[src/rtl/regfile_arb.sv]
// rtl/regfile_arb.sv - two-master round-robin arbiter/sequencer for the control/status register file
// Optional lock re-grant (mN_lock_i ports) is built only when REGFILE_ARB_LOCK_EN is defined.
module regfile_arb #(
  parameter int ADDR_W = 7,
  parameter int DATA_W = 16
) (
  input  logic                clk_i,
  input  logic                rst_i,
  input  logic                m0_read_i,
  input  logic                m0_write_i,
  input  logic [ADDR_W-1:0]   m0_address_i,
  input  logic [DATA_W-1:0]   m0_writedata_i,
  input  logic [DATA_W/8-1:0] m0_byteenable_i,
`ifdef REGFILE_ARB_LOCK_EN
  input  logic                m0_lock_i,
`endif
  output logic                m0_waitrequest_o,
  output logic [DATA_W-1:0]   m0_readdata_o,
  output logic                m0_readdatavalid_o,
  input  logic                m1_read_i,
  input  logic                m1_write_i,
  input  logic [ADDR_W-1:0]   m1_address_i,
  input  logic [DATA_W-1:0]   m1_writedata_i,
  input  logic [DATA_W/8-1:0] m1_byteenable_i,
`ifdef REGFILE_ARB_LOCK_EN
  input  logic                m1_lock_i,
`endif
  output logic                m1_waitrequest_o,
  output logic [DATA_W-1:0]   m1_readdata_o,
  output logic                m1_readdatavalid_o,
  output logic [ADDR_W-1:0]   rf_addr_o,
  output logic [DATA_W-1:0]   rf_data_o,
  output logic [DATA_W/8-1:0] rf_be_o,
  output logic                rf_wren_o,
  input  logic [DATA_W-1:0]   rf_data_i,
  output logic [1:0]          grant_o,
  output logic                err_o
);

  localparam int BE_W = DATA_W / 8;

  typedef enum logic [1:0] {S_IDLE, S_ACCESS, S_RESP} state_t;

  state_t              state_q, state_d;
  logic [ADDR_W-1:0]   addr_q, addr_d;
  logic [DATA_W-1:0]   wdata_q, wdata_d;
  logic [BE_W-1:0]     be_q, be_d;
  logic [DATA_W-1:0]   rdata0_q, rdata0_d;
  logic [DATA_W-1:0]   rdata1_q, rdata1_d;
  logic                wr_q, wr_d;
  logic                rd_q, rd_d;
  logic                last_q, last_d;
  logic                err_q, err_d;
  logic [1:0]          grant_q, grant_d;
  logic                req0, req1, pick1, sel_read, sel_write;
`ifdef REGFILE_ARB_LOCK_EN
  logic [1:0]          cnt_q, cnt_d;
  logic                own_lock, other_req;
`endif

  always_comb begin
    req0  = m0_read_i | m0_write_i;
    req1  = m1_read_i | m1_write_i;
    // last_q = 1 means m1 was granted last, so m0 wins a tie
    pick1 = req1 & (~req0 | ~last_q);
`ifdef REGFILE_ARB_LOCK_EN
    own_lock  = grant_q[1] ? (m1_lock_i & req1) : (m0_lock_i & req0);
    other_req = grant_q[1] ? req0 : req1;
    if ((state_q == S_RESP) && own_lock && !(other_req && (cnt_q == 2'd3)))
      pick1 = grant_q[1];
`endif
    sel_read  = pick1 ? m1_read_i  : m0_read_i;
    sel_write = pick1 ? m1_write_i : m0_write_i;

    state_d  = state_q;
    addr_d   = addr_q;
    wdata_d  = wdata_q;
    be_d     = be_q;
    rdata0_d = rdata0_q;
    rdata1_d = rdata1_q;
    wr_d     = wr_q;
    rd_d     = rd_q;
    last_d   = last_q;
    err_d    = err_q;
    grant_d  = grant_q;
`ifdef REGFILE_ARB_LOCK_EN
    cnt_d    = cnt_q;
`endif

    case (state_q)
      S_ACCESS: begin
        state_d = S_RESP;
        if (rd_q && grant_q[0]) rdata0_d = rf_data_i;
        if (rd_q && grant_q[1]) rdata1_d = rf_data_i;
      end
      default: begin
        // IDLE and RESP both arbitrate, so back-to-back transfers skip IDLE
        if (req0 || req1) begin
          state_d = S_ACCESS;
          grant_d = pick1 ? 2'b10 : 2'b01;
          last_d  = pick1;
          addr_d  = pick1 ? m1_address_i    : m0_address_i;
          wdata_d = pick1 ? m1_writedata_i  : m0_writedata_i;
          be_d    = pick1 ? m1_byteenable_i : m0_byteenable_i;
          wr_d    = sel_write;
          rd_d    = sel_read & ~sel_write;
          if (sel_read && sel_write) err_d = 1'b1;
`ifdef REGFILE_ARB_LOCK_EN
          if ((state_q == S_RESP) && (pick1 == grant_q[1]) && other_req)
            cnt_d = (cnt_q == 2'd3) ? cnt_q : cnt_q + 2'd1;
          else
            cnt_d = 2'd0;
`endif
        end else begin
          state_d = S_IDLE;
          grant_d = 2'b00;
        end
      end
    endcase
  end

  always_ff @(posedge clk_i or posedge rst_i) begin
    if (rst_i) begin
      state_q  <= S_IDLE;
      addr_q   <= '0;
      wdata_q  <= '0;
      be_q     <= '0;
      rdata0_q <= '0;
      rdata1_q <= '0;
      wr_q     <= 1'b0;
      rd_q     <= 1'b0;
      last_q   <= 1'b1;
      err_q    <= 1'b0;
      grant_q  <= 2'b00;
`ifdef REGFILE_ARB_LOCK_EN
      cnt_q    <= 2'd0;
`endif
    end else begin
      state_q  <= state_d;
      addr_q   <= addr_d;
      wdata_q  <= wdata_d;
      be_q     <= be_d;
      rdata0_q <= rdata0_d;
      rdata1_q <= rdata1_d;
      wr_q     <= wr_d;
      rd_q     <= rd_d;
      last_q   <= last_d;
      err_q    <= err_d;
      grant_q  <= grant_d;
`ifdef REGFILE_ARB_LOCK_EN
      cnt_q    <= cnt_d;
`endif
    end
  end

  assign rf_addr_o          = addr_q;
  assign rf_data_o          = wdata_q;
  assign rf_be_o            = be_q;
  assign rf_wren_o          = (state_q == S_ACCESS) && wr_q && (be_q != '0);
  assign grant_o            = grant_q;
  assign err_o              = err_q;
  assign m0_waitrequest_o   = !((state_q == S_ACCESS) && grant_q[0]);
  assign m1_waitrequest_o   = !((state_q == S_ACCESS) && grant_q[1]);
  assign m0_readdatavalid_o = (state_q == S_RESP) && grant_q[0] && rd_q;
  assign m1_readdatavalid_o = (state_q == S_RESP) && grant_q[1] && rd_q;
  assign m0_readdata_o      = rdata0_q;
  assign m1_readdata_o      = rdata1_q;

endmodule

[config.mk]
export PLATFORM = asap7
export DESIGN_NAME = regfile_arb
export DESIGN_NICKNAME = d
export VERILOG_FILES = /design/src/rtl/regfile_arb.sv
export SDC_FILE = /design/constraint.sdc
export NUM_CORES = 1
export LEC_CHECK = 0
export BUFFER_PORTS_ARGS = -buffer_cell BUFx2_ASAP7_75t_R
export CORE_AREA = 2.5 2.5 12.9 13.1
export CORNER = BC
export CTS_CLUSTER_DIAMETER = 25
export DETAILED_ROUTE_END_ITERATION = 12
export DIE_AREA = 0 0 15.4 15.6
export GPL_TIMING_DRIVEN = 0
export HOLD_SLACK_MARGIN = 10.0
export PLACE_DENSITY = 0.82
export SETUP_SLACK_MARGIN = 10.0
export SLEW_MARGIN = 20
export SYNTH_ARGS = -nofsm -noshare
export SYNTH_HDL_FRONTEND = slang
export SYNTH_SLANG_ARGS = --single-unit
export TNS_END_PERCENT = 5
[constraint.sdc]
# times in ps, capacitances in fF
create_clock -name clk_i -period 586 [get_ports clk_i]
set_clock_uncertainty 5 [all_clocks]
set_input_delay 87.9 -clock clk_i [delete_from_list [all_inputs] [get_ports clk_i]]
set_output_delay 87.9 -clock clk_i [all_outputs]
set_load 1 [all_outputs]
==> metrics, run 1 <==
Row Count=38; status=complete, no violations; Worst-path clk slew=22 ps; CTS tree=done; Setup Crit Path Kind=flip-flop to output pin; global route overflow=0; Pwr Density=9030 nW/um^2; clk sinks=65; Mean Syn Cell Area=0.147 um^2; via count=3,637; drt wl/cell=2.08 um; Vias/cell=5.95; synthesized area=46.9 um^2; TritonCTS buffer count=9; Post-CTS Resized=0; Required @ worst endpoint=493 ps; largest family of logic cells by synthesized area=compound AO/OA/AOI/OAI gates; number of synthesized register bits=65; total power=0.576 mW; worst-case clock buffer depth=2; setup total negative slack=0 ps; CP arrival=181 ps; synth unique cells=25; Die Y=15.6 um; most frequent CP cell=INVx1; largest net degree at the start of global routing=34; Largest delay share family, worst path=flip-flops; initial drt markers=115; die width=15.4 um; core area=106 um^2; Leakage=31.6 nW; Placer Congestion=0.557; Post-DP HPWL=1040 um; sequential area share after synthesis=52.6%; gr usage total=6.28%; Tmin final=274 ps; Synth warnings=1; drt drc=0; Initial Util=44.3%; post-synthesis compound-gate area fraction=22.6%; hold violation total from the final report=0; Tcrit/Tclk final=46.8%; die area=240 um^2; Crit path largest cell delay=58 ps; CP max-delay cell=DFFASRHQNx1; worst hold-check path type=flip-flop to flip-flop; worst-skew pair later-pin latency=44 ps; Buf/Inv on CP=3; Max Fclk=3.65 GHz; Post-Route WL=1270 um; CTS Root Buffer Type=BUFx2; maximum VDD drop=0.00279 V; Final nets=602; hold_buf cts=0; CP max FO=6; fin util=60.3%; Max Cap Viol=0; port bufs=136; first-pass GRT wire length=1910 um; CP Cell Sequence=INVx1 > NAND2x1 > INVx1 > OA211x2 > BUFx2; Slew Limit Fails=0; adder-cell share of the synthesized area=0%; XOR/XNOR share of the synthesized area=0%; startpoint types=flip-flop; post-CTS setup buffer count=0; post-route ant nets=0; vias in the first global route=3,555; Worst Setup End Kind=output pin; # diodes=0; worst slew pin tran=117 ps; io pins=137; drt first pass iters=3; RSZ-0062 raised after global routing=false; Setup violations, final=0; Simple-Gate Fraction of Synth Area=13.4%; H-Tree Depth=3; area grow syn2layout=36.1%; layout cell share with drive strength beyond 1=49.2%; Post-Syn Instances=318; slew margin rel.=63.4%
through the flow:
stage	hold WS (ps)	std cells	setup slack, ps	cell area, um^2
3_5_place_dp	39.4	595	358	62.1
4_1_cts	39.6	611	311	63.8
3_3_place_gp	39.1	594	270	61.8
2_1_floorplan	37.3	382	321	49.7
6_report	40.2	611	312	63.8
5_1_grt	41.4	611	302	63.8
sequential cells by signal, indices dropped and copies added (netlist names), 2 cells and up:
signal         flops
m0_readdata_o     16
state_q            2
rf_data_o         16
rf_be_o            2
m1_readdata_o     16
grant_o            2
rf_addr_o          7
placed cells by master, fill, tap and decap left out, types with 2 or more instances in the layout:
cell type / instances
AND2x2: 26
AO21x1: 28
AOI21x1: 2
BUFx12f: 2
BUFx2: 149
BUFx3: 2
BUFx4f: 3
BUFx6f: 7
BUFx8: 3
DFFASRHQNx1: 65
INVx1: 66
INVx2: 2
NAND2x1: 33
NOR2x1: 3
OA211x2: 2
OA21x2: 34
OA22x2: 25
OAI21x1: 4
OR3x1: 4
OR4x2: 2
TIEHIx1: 65
logic make-up after synthesis:
group / count (synthesis)
AO/OA/AOI/OAI: 96
buffers and inverters: 85
flip-flops: 65
other: 1
AND/OR/NAND/NOR: 71
area by class of cell:
type | instances | area [um^2]
Buffer | 16 | 2.22
Clock buffer | 15 | 1.56
Clock inverter | 1 | 0.0729
Fill cell | 606 | 42.1
Inverter | 69 | 3.09
Multi-Input combinational cell | 167 | 16.9
Sequential cell | 65 | 24.6
Tap cell | 76 | 2.22
Tie cell | 65 | 2.84
Timing Repair Buffer | 137 | 10.2
report_power, final:
group	total [mW]	switching, mW	leakage, nW	internal (mW)
combinational	0.217	0.0930	22.5	0.124
sequential	0.241	0.0285	7.84	0.213
clock	0.118	0.0577	1.21	0.0598
per-layer routing:
metal / track usage, % / wire length [um] / vias up
M1: - / - / 1364
M2: 10.3 / 373 / 1909
M3: 11.6 / 564 / 235
M4: 3.63 / 150 / 127
M5: 5.83 / 180 / 2
M6: 0 / 0 / 0
M7: 0 / 0 / -
worst paths after layout:
| path | from | endpoint | slack, ps | cells past startpoint |
|---|---|---|---|---|
| hold reg to reg | rd_q$_DFFE_PP0P_ | rd_q$_DFFE_PP0P_ | 40 | 1 |
| max in group asynchronous | rst_i | last_q$_DFFE_PP1P_ | 440 | 3 |
| hold / removal | rd_q$_DFFE_PP0P_ | rd_q$_DFFE_PP0P_ | 40 | 1 |
| setup / recovery | state_q[0]$_DFF_PP0_ | rf_wren_o | 312 | 5 |
| min in group asynchronous | rst_i | m1_readdata_o[2]$_DFFE_PP0P_ | 57 | 2 |
| setup reg to reg | state_q[1]$_DFF_PP0_ | m0_readdata_o[4]$_DFFE_PP0P_ | 410 | 5 |
worst register-to-register path, stage delays in order (launching register included):
cell,delay (ps)
DFFASRHQNx1,52
INVx2,14
OR4x2,40
BUFx6f,22
NAND2x1,14
OA21x2,17
cells in the mapped netlist:
| master | instances | share of area, % |
|---|---|---|
| OR2x2 | 1 | 0.19 |
| OAI21x1 | 4 | 1.0 |
| AND2x2 | 26 | 4.9 |
| AO21x2 | 1 | 0.22 |
| OA22x2 | 25 | 7.8 |
| BUFx12f | 2 | 1.1 |
| BUFx2 | 2 | 0.31 |
| OA211x2 | 2 | 0.50 |
| AND3x1 | 1 | 0.19 |
| INVx4 | 1 | 0.19 |
| BUFx4f | 3 | 0.75 |
| OR4x1 | 1 | 0.22 |
| TIEHIx1 | 1 | 0.093 |
| OR3x1 | 4 | 0.75 |
| DFFASRHQNx1 | 65 | 53 |
| BUFx3 | 2 | 0.37 |
| AO21x1 | 28 | 5.2 |
| NOR2x1 | 3 | 0.56 |
| INVx1 | 67 | 6.3 |
| AOI21x1 | 2 | 0.50 |
| OR4x2 | 2 | 0.50 |
| BUFx6f | 7 | 2.2 |
| NAND2x1 | 33 | 6.2 |
| INVx2 | 1 | 0.12 |
| OA21x2 | 34 | 7.4 |
Power figures use the tool's default switching activity.
==> run 2: changes to the inputs <==
==> constraint.sdc (replaced) <==
# times in ps, capacitances in fF
create_clock -name clk_i -period 270 [get_ports clk_i]
set_clock_uncertainty 5 [all_clocks]
set_input_delay 40.5 -clock clk_i [delete_from_list [all_inputs] [get_ports clk_i]]
set_output_delay 40.5 -clock clk_i [all_outputs]
set_load 1 [all_outputs]
==> metrics, run 2 (synthesis gave the netlist of run 1 again) <==
status=complete, no violations; Pwr Density=19,300 nW/um^2 (+110%); Max Cap Viol=0 (unchanged); global route overflow=0 (unchanged); Post-DP HPWL=1040 um (unchanged); Post-Route WL=1300 um (+2.1%); RSZ-0062 raised after global routing=false; CP max FO=6 (unchanged); M4 wire len=150 um (unchanged); Detail Route M3 WL=591 um (+4.8%); Vias/cell=5.87 (-1.4%); first-pass GRT wire length=1950 um (+2.0%); drt first pass iters=4 (+1); register area=24.6 um^2 (unchanged); maximum VDD drop=0.00606 V (+120%); multi-input logic area=16.9 um^2 (unchanged); Placed Instances=595 (unchanged); Tcrit/Tclk final=84.0%; Die Y=15.6 um (unchanged); worst slew pin tran=118 ps (+0.437 ps); worst-case clock buffer depth=2 (unchanged); clk sinks=65 (unchanged); Final nets=619 (+2.8%); Max Fclk=4.41 GHz; Worst-path clk slew=24 ps (+2 ps); commonest non-fill, non-tap cells in the layout=BUFx2, INVx1, DFFASRHQNx1, TIEHIx1, OA21x2; Row Count=38 (unchanged); Initial Util=44.3% (unchanged); Slew Limit Fails=0 (unchanged); Worst Hold Margin=14.9 ps (-25.3 ps); drt wl/cell=2.06 um (-0.64%); vias in the first global route=3,627 (+2.0%); Worst Setup End Kind=output pin; most common cell after layout, fill and taps aside=BUFx2; CTS tree=done; origin of the critical flop-to-flop path=state_q[1]$_DFF_PP0_; hold path depth=3 (+2); largest net degree at the start of global routing=34 (unchanged); worst-skew pair later-pin latency=44 ps (about the same); Worst Hold End=m0_readdata_o[9]$_DFFE_PP0P_; WL M2=377 um (+1.1%); gr usage total=6.40% (+0.12 points); via count=3,685 (+1.3%); Setup Crit Path Kind=flip-flop to output pin; layout cell share with drive strength beyond 1=50.7% (+1.6 points); Leakage=32.3 nW (+2.3%); Setup violations, final=0 (unchanged); final cell count without fillers=628 (+2.8%); post-route ant nets=0 (unchanged); # diodes=0 (unchanged); Hold Path Origin=rf_data_i[9]; setup total negative slack=0 ps (unchanged); drt drc=0 (unchanged); startpoint types=flip-flop; CTS Root Buffer Type=BUFx2; area grow syn2layout=38.7%; CP arrival=181 ps (about the same); H-Tree Depth=3 (unchanged); worst hold-check path type=input port to flip-flop; die width=15.4 um (unchanged); initial drt markers=113 (-1.7%); R2R depth=5 (unchanged); Tmin final=227 ps; core area=106 um^2 (unchanged); port bufs=136 (unchanged); post-CTS setup buffer count=0 (unchanged); slew margin rel.=63.2% (-0.14 points); die area=240 um^2 (unchanged); fill count=601 (-0.83%); io pins=137 (unchanged); hold violation total from the final report=0 (unchanged); R2R Path End=m0_readdata_o[4]$_DFFE_PP0P_; R2R Setup Slk=93 ps (-316 ps); Required @ worst endpoint=225 ps (-269 ps); fin util=61.4% (+1.2 points); Placer Congestion=0.557 (unchanged); TritonCTS buffer count=9 (unchanged)
run 2: final cells by class:
type / instances / share of cell area, %
tie: 65 / 4.37
buffer: 16 / 3.41
clock inverter: 1 / 0.112
clock buffer: 15 / 2.40
multi-input combinational: 167 / 26.0
timing repair buffer: 154 / 17.7
sequential: 65 / 37.9
tap: 76 / 3.41
inverter: 69 / 4.76
run 2: routing by layer:
layer  global-route usage [%]  vias up  part of all wire (%)
M1                          -     1398                     -
M2                       10.5     1918                    29
M3                       12.1      239                    46
M4                       3.55      126                    12
M5                       5.75        4                    14
M6                          0        0                     0
M7                          0        -                     0
run 2: where the power goes:
part / switching (mW) / total [mW] / internal (mW) / leakage [nW]
clock network: 0.125 / 0.255 / 0.130 / 1.21
registers: 0.0618 / 0.524 / 0.462 / 7.84
logic: 0.204 / 0.476 / 0.273 / 23.2
run 2: worst max-delay path by stage:
stage	depth (start not counted)	end	start	slack (ps)
final	5	rf_wren_o	state_q[0]$_DFF_PP0_	43
after global routing	5	rf_wren_o	state_q[0]$_DFF_PP0_	34
after CTS	5	rf_wren_o	state_q[0]$_DFF_PP0_	42
after detailed placement	6	rf_data_o[0]$_DFFE_PP0P_	m0_write_i	90
after global placement	2	last_q$_DFFE_PP1P_	rst_i	1
after floorplan	1	last_q$_DFFE_PP1P_	rst_i	53
run 2: what timing repair did:
| item | CTS | global route |
|---|---|---|
| hold endpoints to repair | 32 | 1 |
| resized for setup | 0 | 0 |
| hold buffers | 16 | 1 |
run 2: critical path: stages (launching register included):
cell	delay, ps
DFFASRHQNx1	58
INVx1	15
NAND2x1	13
INVx1	9
OA211x2	26
BUFx2	15
run 2: stage by stage:
stage	setup slack (ps)	cell area (um^2)	power, mW
after floorplan	52.8	49.7	0.834
after global placement	1.09	61.8	1.00
after detailed placement	89.8	62.1	1.01
after CTS	42.2	64.9	1.26
after global routing	33.8	65.0	1.30
final	43.1	65.0	1.26
